Note: the PDK is modified. The flow below ran on IHP SG13G2 with a modified .lib file, in which the cells' delays, pin capacitances and power were randomly rescaled. The results are therefore not those of the original IHP SG13G2. The other PDK files (.lef, .gds, wire RC) are unchanged.

$ cat config.mk
export PLATFORM = ihp-sg13g2
export DESIGN_NAME = rf_ctrl
export DESIGN_NICKNAME = d
export VERILOG_FILES = /design/src/rtl/rf_ctrl.sv
export SDC_FILE = /design/constraint.sdc
export NUM_CORES = 1
export LEC_CHECK = 0
export ABC_CLOCK_PERIOD_IN_PS = 5300
export BUFFER_PORTS_ARGS = -buffer_cell sg13g2_buf_2
export CAP_MARGIN = 25
export CORE_ASPECT_RATIO = 0.9
export CORE_UTILIZATION = 45
export DETAILED_ROUTE_END_ITERATION = 10
export GPL_TIMING_DRIVEN = 0
export LIB_FILES = /design/modified/sg13g2_stdcell_typ_1p20V_25C.lib
export MAX_ROUTING_LAYER = Metal4
export PLACE_DENSITY_LB_ADDON = 0.3
export SKIP_CTS_REPAIR_TIMING = 1
export SLEW_MARGIN = 20
export SYNTH_ARGS = -nofsm -noshare
export SYNTH_HDL_FRONTEND = slang
export SYNTH_SLANG_ARGS = --single-unit
export TNS_END_PERCENT = 50
$ cat constraint.sdc
create_clock -name clk -period 5.3 [get_ports clk]
set_clock_uncertainty 0.1 [all_clocks]
set_input_delay 1.06 -clock clk [delete_from_list [all_inputs] [get_ports clk]]
set_output_delay 1.06 -clock clk [all_outputs]
set_load 0.05 [all_outputs]
$ cat src/rtl/rf_ctrl.sv
// rf_ctrl: sequencer that runs MOVI/MOV/ADD/CMP commands against an
// external register file with one read port and one write port.
module rf_ctrl #(
    parameter int DATA_W = 16
) (
    input  logic              clk,
    input  logic              rst,
    input  logic              start,
    input  logic [1:0]        op,
    input  logic [2:0]        rd,
    input  logic [2:0]        rn,
    input  logic [2:0]        rm,
    input  logic [7:0]        imm8,
    output logic              busy,
    output logic              done,
    output logic              z,
    output logic              n,
    output logic [2:0]        rf_w_addr,
    output logic [DATA_W-1:0] rf_w_data,
    output logic              rf_w_en,
    output logic [2:0]        rf_r_addr,
    input  logic [DATA_W-1:0] rf_r_data
);

    localparam logic [1:0] OP_MOVI = 2'b00;
    localparam logic [1:0] OP_MOV  = 2'b01;
    localparam logic [1:0] OP_ADD  = 2'b10;
    localparam logic [1:0] OP_CMP  = 2'b11;

    typedef enum logic [2:0] {
        S_IDLE,
        S_RD_A,
        S_RD_B,
        S_WB,
        S_DONE
    } state_t;

    state_t state_q, state_d;

    logic [1:0]        op_q;
    logic [2:0]        rd_q, rn_q, rm_q;
    logic [7:0]        imm8_q;
    logic [DATA_W-1:0] a_q, b_q, res_q;
    logic              z_q, n_q;

    logic              accept;
    logic [DATA_W-1:0] rdb_res;
    logic              upd_flags;

    assign accept    = (state_q == S_IDLE) && start;
    assign upd_flags = (op_q == OP_ADD) || (op_q == OP_CMP);

    // Result of the op as it stands on the RD_B exit edge
    always_comb begin
        rdb_res = rf_r_data;
        unique case (op_q)
            OP_ADD:  rdb_res = a_q + rf_r_data;
            OP_CMP:  rdb_res = a_q - rf_r_data;
            default: rdb_res = rf_r_data;
        endcase
    end

    // State register
    always_ff @(posedge clk) begin
        if (rst) state_q <= S_IDLE;
        else     state_q <= state_d;
    end

    // Next-state: each op takes its own path back to IDLE
    always_comb begin
        state_d = state_q;
        unique case (state_q)
            S_IDLE: begin
                if (start) begin
                    unique case (op)
                        OP_MOVI: state_d = S_WB;
                        OP_MOV:  state_d = S_RD_B;
                        default: state_d = S_RD_A;
                    endcase
                end
            end
            S_RD_A:  state_d = S_RD_B;
            S_RD_B:  state_d = (op_q == OP_CMP) ? S_DONE : S_WB;
            S_WB:    state_d = S_DONE;
            S_DONE:  state_d = S_IDLE;
            default: state_d = S_IDLE;
        endcase
    end

    // Outputs decoded from the current state
    always_comb begin
        busy      = (state_q != S_IDLE);
        done      = (state_q == S_DONE);
        rf_w_en   = (state_q == S_WB) && !rst;
        rf_r_addr = 3'd0;
        unique case (state_q)
            S_RD_A:  rf_r_addr = rn_q;
            S_RD_B:  rf_r_addr = rm_q;
            default: rf_r_addr = 3'd0;
        endcase
    end

    // Command capture, operand loads, result and flags
    always_ff @(posedge clk) begin
        if (rst) begin
            op_q   <= '0;
            rd_q   <= '0;
            rn_q   <= '0;
            rm_q   <= '0;
            imm8_q <= '0;
            a_q    <= '0;
            b_q    <= '0;
            res_q  <= '0;
            z_q    <= 1'b0;
            n_q    <= 1'b0;
        end else begin
            if (accept) begin
                op_q   <= op;
                rd_q   <= rd;
                rn_q   <= rn;
                rm_q   <= rm;
                imm8_q <= imm8;
                if (op == OP_MOVI)
                    res_q <= {{(DATA_W-8){imm8[7]}}, imm8};
            end
            if (state_q == S_RD_A)
                a_q <= rf_r_data;
            if (state_q == S_RD_B) begin
                b_q   <= rf_r_data;
                res_q <= rdb_res;
                if (upd_flags) begin
                    z_q <= (rdb_res == '0);
                    n_q <= rdb_res[DATA_W-1];
                end
            end
        end
    end

    assign rf_w_addr = rd_q;
    assign rf_w_data = res_q;
    assign z         = z_q;
    assign n         = n_q;

endmodule

$ cat ihp-sg13g2_excerpts/config.mk
# Some lines of ihp-sg13g2/config.mk
# The design's config.mk overrides what is set with ?=.
export DONT_USE_CELLS += \
sg13g2_lgcp_1 \
sg13g2_sighold \
sg13g2_slgcp_1 \
sg13g2_dfrbp_2
export IO_PLACER_V ?= Metal2
export IO_PLACER_H ?= Metal3
export CORE_MARGIN ?= 17.5
export PLACE_DENSITY ?= 0.65
export MIN_ROUTING_LAYER    ?= Metal2
export MAX_ROUTING_LAYER    ?= Metal5
$ cat ihp-sg13g2_excerpts/tech.lef
# Some lines of ihp-sg13g2/lef/sg13g2_tech.lef
LAYER Metal1
  TYPE ROUTING ;
  DIRECTION HORIZONTAL ;
  PITCH 0.42 ;
  WIDTH 0.16 ;
END Metal1
LAYER Metal2
  TYPE ROUTING ;
  DIRECTION VERTICAL ;
  PITCH 0.48 ;
  WIDTH 0.20 ;
END Metal2
LAYER Metal3
  TYPE ROUTING ;
  DIRECTION HORIZONTAL ;
  PITCH 0.42 ;
  WIDTH 0.20 ;
END Metal3
LAYER Metal4
  TYPE ROUTING ;
  DIRECTION VERTICAL ;
  PITCH 0.48 ;
  WIDTH 0.20 ;
END Metal4
LAYER Metal5
  TYPE ROUTING ;
  DIRECTION HORIZONTAL ;
  PITCH 0.42 ;
  WIDTH 0.20 ;
END Metal5
# Some lines of ihp-sg13g2/lef/sg13g2_stdcell.lef
SITE CoreSite
  CLASS CORE ;
  SIZE 0.48 BY 3.78 ;
END CoreSite
$ cat ihp-sg13g2_excerpts/setRC.tcl
# Some lines of ihp-sg13g2/setRC.tcl
# kohm/um and pF/um, for estimates until the routed wires are extracted.
set_layer_rc -layer Metal2 -resistance 2.53519E-03 -capacitance 1.69121E-04
set_layer_rc -layer Metal3 -resistance 1.54329E-03 -capacitance 1.82832E-04
set_layer_rc -layer Metal4 -resistance 6.31424E-04 -capacitance 1.66454E-04
set_layer_rc -layer Metal5 -resistance 6.84051E-04 -capacitance 8.57431E-05
set_wire_rc -signal -resistance 2.07259E-03 -capacitance 1.73072E-04
set_wire_rc -clock -resistance 2.48603E-03 -capacitance 1.44812E-04
$ cat ihp-sg13g2_excerpts/modified/cells.lib
/* modified .lib: these are not the original PDK's values */
/* Excerpt of the modified library that the flow read. It holds, for a selection of cell families,
   the type with the most instances after synthesis of run 1. Some cells of the worst setup path
   after synthesis of run 1 are included. Some of that path's arcs have their delay table, with only
   the index points near the path's slews and loads. Where several tables fit an arc's edges, the
   slowest sets its delay; tables that set no delay on this path are left out. Further tables are
   examples, with their first few index points only. Other cells, attributes and tables are omitted.
   */
/* /design/modified/sg13g2_stdcell_typ_1p20V_25C.lib (modified) */
library (sg13g2_stdcell_typ_1p20V_25C) {
  delay_model : table_lookup;
  capacitive_load_unit (1,pf);
  leakage_power_unit : "1pW";
  time_unit : "1ns";
  voltage_unit : "1V";
  nom_voltage : 1.2;
  power_lut_template (POWER_7x7ds1) {
    variable_1 : input_transition_time;
    variable_2 : total_output_net_capacitance;
  }
  lu_table_template (TIMING_DELAY_7x7ds1) {
    variable_1 : input_net_transition;
    variable_2 : total_output_net_capacitance;
  }
  power_lut_template (passive_POWER_7x1ds1) {
    variable_1 : input_transition_time;
  }
  cell (sg13g2_a21oi_1) {
    area : 9.072;
    cell_leakage_power : 172.86;
    pin (Y) {
      direction : "output";
      function : "!((A1*A2)+B1)";
      max_capacitance : 0.3;
      internal_power () {
        related_pin : "B1";
        rise_power (POWER_7x7ds1) {
          index_1 ("0.0186, 0.0966");
          index_2 ("0.001, 0.0234");
          values ( \
            "0.00242526, 0.00290915", \
            "0.00236097, 0.00264001" \
          );
        }
      }
    }
    pin (A1) {
      direction : "input";
      capacitance : 0.00340573;
    }
    pin (A2) {
      direction : "input";
      capacitance : 0.00344592;
    }
    pin (B1) {
      direction : "input";
      capacitance : 0.00325247;
    }
  }
  cell (sg13g2_a221oi_1) {
    area : 14.5152;
    pin (Y) {
      direction : "output";
      function : "!((A1*A2)+(B1*B2)+C1)";
      max_capacitance : 0.3;
      timing () {
        related_pin : "B1";
        timing_sense : negative_unate;
        timing_type : combinational;
        when : "(A1 * !A2 * B2 * !C1)";
        cell_rise (TIMING_DELAY_7x7ds1) {
          index_1 ("0.0186, 0.0966");
          index_2 ("0.001, 0.0234");
          values ( \
            "0.157469, 0.488783", \
            "0.201473, 0.537817" \
          );
        }
      }
    }
    pin (A1) {
      direction : "input";
      capacitance : 0.0033522;
    }
    pin (A2) {
      direction : "input";
      capacitance : 0.00339279;
    }
    pin (B1) {
      direction : "input";
      capacitance : 0.00330472;
    }
    pin (B2) {
      direction : "input";
      capacitance : 0.00341327;
    }
    pin (C1) {
      direction : "input";
      capacitance : 0.00322717;
    }
  }
  cell (sg13g2_and2_1) {
    area : 9.072;
    cell_leakage_power : 231.185;
    pin (X) {
      direction : "output";
      function : "(A*B)";
      max_capacitance : 0.3;
      timing () {
        related_pin : "A";
        timing_sense : positive_unate;
        timing_type : combinational;
        cell_rise (TIMING_DELAY_7x7ds1) {
          index_1 ("0.0186, 0.0966, 0.174");
          index_2 ("0.001, 0.0234, 0.039");
          values ( \
            "0.0629826, 0.128328, 0.169846", \
            "0.0935628, 0.159833, 0.201278", \
            "0.11363, 0.180685, 0.222346" \
          );
        }
      }
    }
    pin (A) {
      direction : "input";
      capacitance : 0.00266969;
    }
    pin (B) {
      direction : "input";
      capacitance : 0.00266293;
    }
  }
  cell (sg13g2_buf_1) {
    area : 7.2576;
    cell_leakage_power : 187.539;
    pin (X) {
      direction : "output";
      function : "A";
      max_capacitance : 0.3;
    }
    pin (A) {
      direction : "input";
      capacitance : 0.00187861;
    }
  }
  cell (sg13g2_buf_4) {
    area : 14.5152;
    pin (X) {
      direction : "output";
      function : "A";
      max_capacitance : 1.2;
      timing () {
        related_pin : "A";
        timing_sense : positive_unate;
        timing_type : combinational;
        cell_fall (TIMING_DELAY_7x7ds1) {
          index_1 ("0.0186, 0.0966");
          index_2 ("0.001, 0.0936");
          values ( \
            "0.0693135, 0.140577", \
            "0.110828, 0.183211" \
          );
        }
      }
    }
    pin (A) {
      direction : "input";
      capacitance : 0.00307278;
    }
  }
  cell (sg13g2_dfrbpq_1) {
    area : 48.9888;
    cell_leakage_power : 852.562;
    pin (Q) {
      direction : "output";
      function : "IQ";
      max_capacitance : 0.3;
      timing () {
        related_pin : "CLK";
        timing_sense : non_unate;
        timing_type : rising_edge;
        cell_rise (TIMING_DELAY_7x7ds1) {
          index_1 ("0.0186, 0.0966");
          index_2 ("0.001, 0.0234, 0.039");
          values ( \
            "0.156312, 0.221556, 0.264872", \
            "0.193883, 0.259702, 0.303134" \
          );
        }
      }
    }
    pin (CLK) {
      direction : "input";
      capacitance : 0.00240962;
      internal_power () {
        rise_power (passive_POWER_7x1ds1) {
          index_1 ("0.0186, 0.0966");
          values ( \
            "0.00905838, 0.00874161" \
          );
        }
      }
    }
    pin (D) {
      direction : "input";
      capacitance : 0.00123507;
    }
    pin (RESET_B) {
      direction : "input";
      capacitance : 0.00442539;
    }
    ff (IQ,IQN) {
      clear : "RESET_B'";
      clocked_on : "CLK";
      next_state : "D";
    }
  }
  cell (sg13g2_inv_1) {
    area : 5.4432;
    cell_leakage_power : 131.047;
    pin (Y) {
      direction : "output";
      function : "!(A)";
      max_capacitance : 0.3;
      timing () {
        related_pin : "A";
        timing_sense : negative_unate;
        timing_type : combinational;
        cell_rise (TIMING_DELAY_7x7ds1) {
          index_1 ("0.0186, 0.0966");
          index_2 ("0.001, 0.0234");
          values ( \
            "0.0341374, 0.140929", \
            "0.0661234, 0.211449" \
          );
        }
      }
    }
    pin (A) {
      direction : "input";
      capacitance : 0.00358431;
    }
  }
  cell (sg13g2_mux2_1) {
    area : 18.144;
    cell_leakage_power : 322.704;
    pin (X) {
      direction : "output";
      function : "(!S*A0)+(S*A1)";
      max_capacitance : 0.3;
    }
    pin (A0) {
      direction : "input";
      capacitance : 0.00336447;
    }
    pin (A1) {
      direction : "input";
      capacitance : 0.00349038;
    }
    pin (S) {
      direction : "input";
      capacitance : 0.00611088;
    }
  }
  cell (sg13g2_mux2_2) {
    area : 19.9584;
    pin (X) {
      direction : "output";
      function : "(!S*A0)+(S*A1)";
      max_capacitance : 0.6;
      timing () {
        related_pin : "S";
        timing_sense : negative_unate;
        timing_type : combinational;
        when : "(A0 * !A1)";
        cell_fall (TIMING_DELAY_7x7ds1) {
          index_1 ("0.0966, 0.174, 0.3294");
          index_2 ("0.001, 0.0468, 0.078");
          values ( \
            "0.175918, 0.247668, 0.282103", \
            "0.195308, 0.266881, 0.301468", \
            "0.223192, 0.294725, 0.329138" \
          );
        }
      }
    }
    pin (A0) {
      direction : "input";
      capacitance : 0.00335422;
    }
    pin (A1) {
      direction : "input";
      capacitance : 0.00347908;
    }
    pin (S) {
      direction : "input";
      capacitance : 0.00610104;
    }
  }
  cell (sg13g2_nand2_1) {
    area : 7.2576;
    cell_leakage_power : 125.118;
    pin (Y) {
      direction : "output";
      function : "!(A*B)";
      max_capacitance : 0.3;
      internal_power () {
        related_pin : "B";
        rise_power (POWER_7x7ds1) {
          index_1 ("0.0186, 0.0966, 0.174");
          index_2 ("0.001, 0.0234, 0.039");
          values ( \
            "0.00164961, 0.00177438, 0.00175351", \
            "0.0015206, 0.00165926, 0.00166365", \
            "0.00161898, 0.00160711, 0.00163849" \
          );
        }
      }
    }
    pin (A) {
      direction : "input";
      capacitance : 0.0032611;
    }
    pin (B) {
      direction : "input";
      capacitance : 0.00336528;
    }
  }
  cell (sg13g2_nand3_1) {
    area : 9.072;
    pin (Y) {
      direction : "output";
      function : "!(A*B*C)";
      max_capacitance : 0.3;
      timing () {
        related_pin : "B";
        timing_sense : negative_unate;
        timing_type : combinational;
        cell_fall (TIMING_DELAY_7x7ds1) {
          index_1 ("0.174, 0.3294");
          index_2 ("0.001, 0.0234, 0.039");
          values ( \
            "0.0954725, 0.252065, 0.346216", \
            "0.118347, 0.305442, 0.406903" \
          );
        }
      }
    }
    pin (A) {
      direction : "input";
      capacitance : 0.00325414;
    }
    pin (B) {
      direction : "input";
      capacitance : 0.00340072;
    }
    pin (C) {
      direction : "input";
      capacitance : 0.00336646;
    }
  }
  cell (sg13g2_nor2_1) {
    area : 7.2576;
    cell_leakage_power : 156.725;
    pin (Y) {
      direction : "output";
      function : "!(A+B)";
      max_capacitance : 0.3;
    }
    pin (A) {
      direction : "input";
      capacitance : 0.00249336;
    }
    pin (B) {
      direction : "input";
      capacitance : 0.00239363;
    }
  }
  cell (sg13g2_nor3_1) {
    area : 9.072;
    pin (Y) {
      direction : "output";
      function : "!(A+B+C)";
      max_capacitance : 0.3;
      timing () {
        related_pin : "B";
        timing_sense : negative_unate;
        timing_type : combinational;
        cell_fall (TIMING_DELAY_7x7ds1) {
          index_1 ("0.0966, 0.174, 0.3294");
          index_2 ("0.001, 0.0234, 0.039");
          values ( \
            "0.0627492, 0.139459, 0.179921", \
            "0.0806662, 0.179337, 0.226728", \
            "0.104497, 0.239401, 0.299888" \
          );
        }
      }
    }
    pin (A) {
      direction : "input";
      capacitance : 0.002469;
    }
    pin (B) {
      direction : "input";
      capacitance : 0.00247825;
    }
    pin (C) {
      direction : "input";
      capacitance : 0.00237698;
    }
  }
  cell (sg13g2_o21ai_1) {
    area : 9.072;
    cell_leakage_power : 141.837;
    pin (Y) {
      direction : "output";
      function : "!((A1+A2)*B1)";
      max_capacitance : 0.3;
      timing () {
        related_pin : "A2";
        timing_sense : negative_unate;
        timing_type : combinational;
        cell_fall (TIMING_DELAY_7x7ds1) {
          index_1 ("0.0966, 0.174");
          index_2 ("0.001, 0.0234");
          values ( \
            "0.0825866, 0.222738", \
            "0.0993581, 0.260901" \
          );
        }
      }
    }
    pin (A1) {
      direction : "input";
      capacitance : 0.003911;
    }
    pin (A2) {
      direction : "input";
      capacitance : 0.0038751;
    }
    pin (B1) {
      direction : "input";
      capacitance : 0.00372317;
    }
  }
  cell (sg13g2_or2_1) {
    area : 9.072;
    cell_leakage_power : 229.79;
    pin (X) {
      direction : "output";
      function : "(A+B)";
      max_capacitance : 0.3;
    }
    pin (A) {
      direction : "input";
      capacitance : 0.00274031;
    }
    pin (B) {
      direction : "input";
      capacitance : 0.0025498;
    }
  }
  cell (sg13g2_or4_1) {
    area : 14.5152;
    pin (X) {
      direction : "output";
      function : "(A+B+C+D)";
      max_capacitance : 0.3;
      timing () {
        related_pin : "A";
        timing_sense : positive_unate;
        timing_type : combinational;
        cell_fall (TIMING_DELAY_7x7ds1) {
          index_1 ("0.0186, 0.0966");
          index_2 ("0.001, 0.0234");
          values ( \
            "0.201231, 0.295155", \
            "0.229511, 0.323412" \
          );
        }
      }
    }
    pin (A) {
      direction : "input";
      capacitance : 0.00287251;
    }
    pin (B) {
      direction : "input";
      capacitance : 0.00277184;
    }
    pin (C) {
      direction : "input";
      capacitance : 0.00273547;
    }
    pin (D) {
      direction : "input";
      capacitance : 0.00264434;
    }
  }
  cell (sg13g2_tiehi) {
    area : 7.2576;
    cell_leakage_power : 106.261;
    pin (L_HI) {
      direction : "output";
      function : "1";
    }
  }
  cell (sg13g2_xnor2_1) {
    area : 14.5152;
    cell_leakage_power : 268.778;
    pin (Y) {
      direction : "output";
      function : "!(A^B)";
      max_capacitance : 0.3;
      timing () {
        related_pin : "A";
        timing_sense : non_unate;
        timing_type : combinational;
        cell_rise (TIMING_DELAY_7x7ds1) {
          index_1 ("0.0186, 0.0966, 0.174");
          index_2 ("0.001, 0.0234, 0.039");
          values ( \
            "0.056028, 0.192007, 0.284637", \
            "0.0843959, 0.22514, 0.318145", \
            "0.102019, 0.253758, 0.347566" \
          );
        }
      }
    }
    pin (A) {
      direction : "input";
      capacitance : 0.00562179;
    }
    pin (B) {
      direction : "input";
      capacitance : 0.00508831;
    }
  }
}
(results with the modified .lib)
-- After elaboration in Yosys (flattened, before gate mapping)
Index checks and enable logic that the tools add are counted.
- logic and storage cells: 40
- register bits after elaboration: 48
- input port bits: 38
- output and inout port bits: 27
- mux-type cells: 9
- $add $sub $neg: 2
- eq/ne operators: 8
- reductions and logical operators: 12
- operators with widths (kind ; number):
    $mux W16 ; 3
    $pmux W16 S2 ; 1
    $add A16 B16 Y16 ; 1
    $logic_not A16 Y1 ; 1
    $sub A16 B16 Y16 ; 1
    $pmux W3 S4 ; 1
    $eq A3 B2 Y1 const B ; 2
    $mux W3 ; 2
    $pmux W3 S2 ; 1
    $eq A2 B2 Y1 const B ; 2
    $pmux W2 S2 ; 1
    $reduce_and A2 Y1 ; 2
    $reduce_bool A2 Y1 ; 2
    $eq A3 B1 Y1 const B ; 1
    $eq A3 B3 Y1 const B ; 1
    $logic_not A3 Y1 ; 1
    $reduce_bool A3 Y1 ; 1
    $eq A2 B1 Y1 const B ; 1
    $logic_and A1 B1 Y1 ; 2
    $logic_not A2 Y1 ; 1
    $ne A2 B2 Y1 const B ; 1
    $logic_not A1 Y1 ; 1
    $logic_or A1 B1 Y1 ; 1

-- Logic depth before layout (Yosys ltp)
Gate-level depths: netlist of run 1.
- depth in word-level cells: 4
- mapped depth: 18
- gate-level depth less buffers: 15

-- Worst setup path after synthesis of run 1
OpenSTA, ideal clock, no wires.
- path kind: input to register
- from: in rf_r_data[0]
- to: reg res_q[15], in the netlist rf_w_data[15]
- arrival time: 4.023 ns
- library setup time: 0.157 ns
- cell stages on the path: 16
- setup slack: 1.020 ns
- required time: 5.043 ns
- path through: buf_16 or4_1 buf_4 a22oi_1 o21ai_1 a221oi_1 a21oi_2 a21oi_2 o21ai_1 a221oi_1 nor3_1 nor4_2 mux2_2 o21ai_1 nand3_1 a221oi_1
- longest elaborated chain between the ends: 3
- elaborated cells on any way between the ends: 4
- RTL lines (what ; RTL line ; text):
    from (decl) ; 22 ; input logic [DATA_W-1:0] rf_r_data
    $sub A16 B16 Y16 / $add A16 B16 Y16 (equally long branches) ; 58, 57 ;
    $pmux W16 S2 * ; 56 ; unique case (op_q)
    $mux W16 * ; 128 ; if (state_q == S_RD_B) begin
    to (signal assigned) ; 124 ; res_q <= {{(DATA_W-8){imm8[7]}}, imm8};
    to (signal assigned) ; 130 ; res_q <= rdb_res;
    to (decl) ; 43 ; logic [DATA_W-1:0] a_q, b_q, res_q;
Every way passes the cells marked *; elsewhere a longest branch is shown, timed or not.
A chain may end at the register's enable or synchronous reset.

-- Worst setup path after layout of run 1
Ends and elaborated chain as after synthesis.

-- Cells and area after synthesis of run 1, for the excerpt's cell types
- cells by type (library cell ; number ; area of all instances (µm²)):
    nand2_1 ; 91 ; 660.4
    a21oi_1 ; 69 ; 626.0
    dfrbpq_1 ; 48 ; 2351.5
    xnor2_1 ; 38 ; 551.6
    nor2_1 ; 33 ; 239.5
    o21ai_1 ; 32 ; 290.3
    inv_1 ; 24 ; 130.6
    buf_1 ; 22 ; 159.7
    buf_4 ; 17 ; 246.8
    nor3_1 ; 16 ; 145.2
    nand3_1 ; 14 ; 127.0
    and2_1 ; 9 ; 81.6
    a221oi_1 ; 8 ; 116.1
    or2_1 ; 6 ; 54.4
    mux2_1 ; 3 ; 54.4
    mux2_2 ; 2 ; 39.9
    or4_1 ; 2 ; 29.0
    tiehi ; 1 ; 7.3
    types not in the excerpt (19) ; 84 ; 1186.0
    total ; 519 ; 7097.3

-- Cell delays on the worst setup path before layout of run 1
OpenSTA, ideal clock, no wires.
- path kind: input to register
- arrival at the input port: 1.0600 ns
- arc by arc (library cell ; arc ; edges ; slew at the input (ns) ; load (pF) ; cell delay (ns)):
    buf_16 ; A to X ; fall to fall ; 0.0000 ; 0.0302 ; 0.0660
    or4_1 ; A to X ; fall to fall ; 0.0233 ; 0.0029 ; 0.2111
    buf_4 ; A to X ; fall to fall ; 0.0453 ; 0.0177 ; 0.0964
    a22oi_1 ; B1 to Y ; fall to rise ; 0.0326 ; 0.0041 ; 0.1335
    o21ai_1 ; A2 to Y ; rise to fall ; 0.1359 ; 0.0033 ; 0.1067
    a221oi_1 ; B1 to Y ; fall to rise ; 0.0704 ; 0.0102 ; 0.3241
    a21oi_2 ; A2 to Y ; rise to fall ; 0.3291 ; 0.0164 ; 0.2664
    a21oi_2 ; B1 to Y ; fall to rise ; 0.1703 ; 0.0092 ; 0.1813
    o21ai_1 ; A1 to Y ; rise to fall ; 0.1439 ; 0.0065 ; 0.1459
    a221oi_1 ; B2 to Y ; fall to rise ; 0.0928 ; 0.0100 ; 0.3557
    nor3_1 ; B to Y ; rise to fall ; 0.3209 ; 0.0048 ; 0.1256
    nor4_2 ; A to Y ; fall to rise ; 0.0898 ; 0.0163 ; 0.2561
    mux2_2 ; S to X ; rise to fall ; 0.2266 ; 0.0067 ; 0.2136
    o21ai_1 ; A1 to Y ; fall to rise ; 0.0389 ; 0.0095 ; 0.1771
    nand3_1 ; B to Y ; rise to fall ; 0.1820 ; 0.0033 ; 0.1130
    a221oi_1 ; B1 to Y ; fall to rise ; 0.0717 ; 0.0012 ; 0.1908
- arrival time: 4.0233 ns
- required time: 5.0431 ns
- setup slack: 1.0198 ns

(results with the modified .lib)
==> impl_metrics.ini, run 1 <==
[run_status]
status = finished clean

[power_and_ir_drop]
powerDensity_nw_per_um2 = 111
p_leak_uw = 0.866
peakVddDrop_v = 0.00149

[clock_tree]
clock_latency_ns = 0.26
clock-sinks = 48
cts_buffers = 9
h-tree-depth = 3
root_buffer = buf_4
cts_buffer_depth = 2
cts_tree = built
cts.clk_slew.worst_paths_ns = 0.05

[logic_synthesis]
synth_seq_area_share_pct = 33.1
synth_cells = 519
postSynthAreaPerCell_um2 = 13.7
ys_seq_elements = 48
synth-xor-area-share_pct = 10.0
synth_area_um2 = 7100
yosysWarnings = 1
synth-simple-area-share_pct = 23.5
yosysUniqueCellTypes = 37
synth.mux.area_fraction_pct = 1.33
synth_comb_area_leader = simple AND/OR/NAND/NOR gates
synth-compound-area-share_pct = 20.3

[critical_path]
slowest_delay_ns = 0.43
worstSetupPathType = primary input to flop
crit_path_max_fanout = 8
crit_top_cell = o21ai_1
end_kind = flop
crit_path_top_delay_cell = a221oi_1
crit_path_start_kind = primary input
crit_family = compound AO/OA/AOI/OAI gates
worstPathCellList = buf_16, buf_1, nor4_2, buf_8, buf_1, a21oi_1, xnor2_1, a22oi_1, o21ai_1, or2_2, a21oi_2, o21ai_1, a221oi_1, nor4_1, nor4_2, o21ai_1, o21ai_1, nand3_1, a221oi_1
critPathBufInv = 4
arrival_ns = 4.99
worstPathRequired_ns = 5.29

[route]
drtAntennaViolNets = 0
drt_iter0_markers = 357
route.detailed.drc = 0
vias_per_cell = 5.85
dr_wl_metal4_um = 807
num_vias = 3880
first_pass_iters = 4
wl_mm = 16.0
wl_metal2_mm = 8.18
wl_metal3_mm = 6.99
drt-wirelength-per-cell_um = 24.1

[placed_design]
placed_area_um2 = 8160
dp_hpwl_mm = 13.0
gp_congestion = 0.581
portBuffers = 56

[global_route]
antenna_found_initial = 0
grt_pass1_vias = 3895
grt_pass1_wl_mm = 25.2
grt_usage_pct = 11.9
grt_overflow = 0
grt_max_degree = 9

[sta]
tns_ns = 0
rsz0062_at_grt = false
worst_pin_slew_ns = 0.433
finalCritPeriodShare_pct = 94.2
hold_viol = 0
finalMaxSlewViolations = 0
finalSetupViolations = 0
drv_fanout = 0
slew_headroom_pct = 82.7
fmax_mhz = 200
post-route-min-period_ns = 4.99

[final_layout]
nets = 703
fill_cells = 920
drive_above_1_share_pct = 16.0
diodes = 0
areaGrowthSynthToFinish_pct = 17.1
finalInstanceArea_um2 = 8310
fin_util_pct = 53.7

[floorplanning]
rows = 31
dieArea_um2 = 25800
core_area_um2 = 15500
boundaryPins = 65
die_w_um = 167
start_util_pct = 45.9
chipHeight_um = 154
tap_cells = 0

[run]
cap_violations = 0

[min_path]
hold_path.class = flop to flop
Yosys cell counts, drive strengths merged:
master  instances  area share [%]
nand2          91             9.3
a21oi          73             9.6
buf            49             9.8
dfrbpq         48              33
xnor2          38             7.8
nor2           34             3.5
o21ai          32             4.1
inv            24             1.8
a22oi          17             2.6
nor3           16             2.0
nand3          14             1.8
a21o           13             2.4
xor2           11             2.2
and2            9             1.2
or2             9             1.2
a221oi          8             1.6
nor2b           8             1.0
nor4            7             1.4
mux2            5             1.3
nand2b          3            0.38
nand3b          2            0.36
nand4           2            0.31
or4             2            0.41
and3            1            0.18
and4            1            0.20
or3             1            0.20
tiehi           1            0.10
power by group:
group,internal [uW],switching (uW)
clock network,71.1,75.7
logic,120,198
registers,446,13.9
total,638,287
sequential cells by signal (all words and copies together), names as in the netlist:
signal	cells
a_q	16
rf_w_data	16
rf_w_addr	3
rm_q	3
rn_q	3
state_q	3
op_q	2
n	1
z	1
path summary, 6_finish.rpt:
check | start | to | slack (ns) | cells past startpoint
worst max-delay path | rf_r_data[0] | rf_w_data[15]$_SDFFE_PP0P_ | 0.31 | 19
worst min-delay path | z$_SDFFE_PP0P_ | z$_SDFFE_PP0P_ | 0.21 | 2
worst max register to register | op_q[1]$_SDFFE_PP0P_ | rf_w_data[15]$_SDFFE_PP0P_ | 1.15 | 17
worst min register to register | z$_SDFFE_PP0P_ | z$_SDFFE_PP0P_ | 0.21 | 2
logic make-up after synthesis:
logic type	Yosys count
multiplexers	5
flip-flops	48
buffers and inverters	73
AO/OA/AOI/OAI	143
AND/OR/NAND/NOR	200
XOR/XNOR	49
other	1
worst min-delay path, cell delays in order, from the launching register on:
cell and delay [ns]:
dfrbpq_1 0.18, nand3_1 0.04, o21ai_1 0.05
metrics by stage:
stage,setup slack (ns),power (uW),cells,hold WS (ns)
after global routing,0.0127,978,663,0.234
after detailed placement,0.126,781,651,0.201
after floorplan,1.02,689,566,0.213
final,0.305,926,663,0.209
after global placement,0.620,763,622,0.198
after CTS,0.382,930,660,0.215
layout by cell type, fill, tap and decap left out, drive strengths merged, types with 7 or more instances in the layout:
master / instances
buf: 146
nand2: 91
a21oi: 73
dfrbpq: 48
tiehi: 48
xnor2: 38
nor2: 34
o21ai: 32
inv: 24
a22oi: 17
nor3: 16
nand3: 14
a21o: 13
xor2: 11
and2: 9
or2: 9
nor2b: 8
a221oi: 8
nor4: 7
layout make-up:
cell class                      instances  area [um2]  share of cell area [%]
Tie cell                               48         348                    4.19
Multi-Input combinational cell        397        3920                    47.1
Inverter                               24         131                    1.57
Timing Repair Buffer                   88         740                    8.91
Clock buffer                            9         131                    1.57
Buffer                                 49         693                    8.34
Sequential cell                        48        2350                    28.3
metal layers:
layer	vias to the layer above	global-route usage, %	part of all wire, %
Metal1	2029	-	-
Metal4	0	0.447	5.0
Metal2	1737	21.9	51
Metal3	114	12.9	44
Metal5	-	-	0
Power figures use the tool's default switching activity.
==> run 2, diff against run 1 <==
CORE_UTILIZATION = 58   (was 45)
(results with the modified .lib)
==> impl_metrics.ini, run 2 (same netlist as run 1, synthesis figures left out) <==
[run_status]
status = finished clean

[clock_tree]
cts_buffer_depth = 2
root_buffer = buf_4
h-tree-depth = 3
cts_buffers = 9
clock_latency_ns = 0.26
cts.clk_slew.worst_paths_ns = 0.05
cts_tree = built
clock-sinks = 48

[floorplanning]
start_util_pct = 59.9
tap_cells = 0
core_area_um2 = 11900
boundaryPins = 65
die_w_um = 152
rows = 27
dieArea_um2 = 21200
chipHeight_um = 140

[critical_path]
r2r_slack_ns = 1.14
r2r_end = rf_w_data[15]$_SDFFE_PP0P_
r2r_cells = 18
slowest_delay_ns = 0.30
crit_path_end = rf_w_data[15]$_SDFFE_PP0P_
crit_path_top_delay_cell = a22oi_1
crit_path_start_kind = primary input
worstSetupPathType = primary input to flop
crit_path_max_fanout = 8
crit_top_cell = o21ai_1
worstPathRequired_ns = 5.28
reg2reg_from = op_q[1]$_SDFFE_PP0P_
worstPathCellList = buf_16, buf_1, nor4_2, buf_8, buf_1, a21oi_2, xnor2_1, a22oi_1, o21ai_1, a21oi_1, a21o_2, o21ai_1, a221oi_1, buf_2, nor4_1, nor4_2, mux2_2, o21ai_1, nand3_1, a221oi_1
crit_start = rf_r_data[0]
end_kind = flop
arrival_ns = 4.90

[final_layout]
finalInstanceArea_um2 = 8320
diodes = 0
multi_input_area_um2 = 3920
nets = 704
final_cell_mix = nand2_1, a21oi_1, buf_2
fill_cells = 596
drive_above_1_share_pct = 16.1
areaGrowthSynthToFinish_pct = 17.2
final_common_cell = nand2_1
register_area_um2 = 2350

[sta]
fmax_mhz = 203
post-route-min-period_ns = 4.91
rsz0062_at_grt = false
tns_ns = 0
drv_fanout = 0
slew_headroom_pct = 80.3
finalCritPeriodShare_pct = 92.7
hold_viol = 0
finalMaxSlewViolations = 0
finalSetupViolations = 0
worst_pin_slew_ns = 0.493

[route]
dr_wl_metal4_mm = 1.05
drtAntennaViolNets = 0
wl_metal2_mm = 7.90
vias_per_cell = 6.03
routed.top_layer = Metal4
drt-wirelength-per-cell_um = 23.3
wl_mm = 15.5
drt_iter0_markers = 378
wl_metal3_mm = 6.50
num_vias = 4001
first_pass_iters = 5
route.detailed.drc = 0

[placed_design]
gp_congestion = 0.626
placed_area_um2 = 8160
portBuffers = 56
dp_hpwl_mm = 12.7

[global_route]
grt_overflow = 0
antenna_found_initial = 0
grt_max_degree = 9
grt_pass1_wl_mm = 24.9
grt_usage_pct = 14.1
grt_pass1_vias = 3889

[min_path]
hold_path.class = flop to flop

[power_and_ir_drop]
powerDensity_nw_per_um2 = 111
p_leak_uw = 0.467
peakVddDrop_v = 0.00144

[run]
cap_violations = 0
## run 2: power by group
| part | switching, uW | internal (uW) | total (uW) |
|---|---|---|---|
| Combinational | 197 | 120 | 317 |
| Sequential | 13.5 | 446 | 460 |
| Clock | 78.5 | 71.2 | 150 |
| Total | 289 | 638 | 927 |
## run 2: final cells by class
cell class	count	area share, %
Tie cell	48	4.19
Multi-Input combinational cell	397	47.1
Timing Repair Buffer	89	9.01
Buffer	49	8.33
Clock buffer	9	1.57
Inverter	24	1.57
Sequential cell	48	28.3
## run 2: stage by stage
stage / instances / worst slack (ns) / power (uW) / utilization (%) / hold WS (ns)
2_1_floorplan: 566 / 1.02 / 689 / - / 0.213
3_3_place_gp: 622 / 0.602 / 759 / 67.0 / 0.201
3_5_place_dp: 651 / 0.0369 / 779 / 68.8 / 0.210
4_1_cts: 660 / 0.308 / 928 / 69.9 / 0.223
5_1_grt: 664 / 0.0288 / 974 / 70.2 / 0.241
6_report: 664 / 0.386 / 927 / 70.2 / 0.221
## run 2: worst min path at each step
stage,start,end,cells past startpoint
floorplan,rn_q[0]$_SDFFE_PP0P_,rn_q[0]$_SDFFE_PP0P_,2
global placement,z$_SDFFE_PP0P_,z$_SDFFE_PP0P_,2
detailed placement,z$_SDFFE_PP0P_,z$_SDFFE_PP0P_,2
CTS,z$_SDFFE_PP0P_,z$_SDFFE_PP0P_,2
global route,z$_SDFFE_PP0P_,z$_SDFFE_PP0P_,2
finish,z$_SDFFE_PP0P_,z$_SDFFE_PP0P_,2
## run 2: critical path, delay by kind of cell
family	cells	cell delay (ns)
mux	1	0.16
buf+inv	5	0.70
xor+xnor	1	0.26
compound gates	9	2.04
simple gates	4	0.68
## run 2: routing by layer
metal,track usage (%),vias to the layer above
Metal5,-,-
Metal4,0.920,0
Metal3,14.8,177
Metal2,26.3,1792
Metal1,-,2032
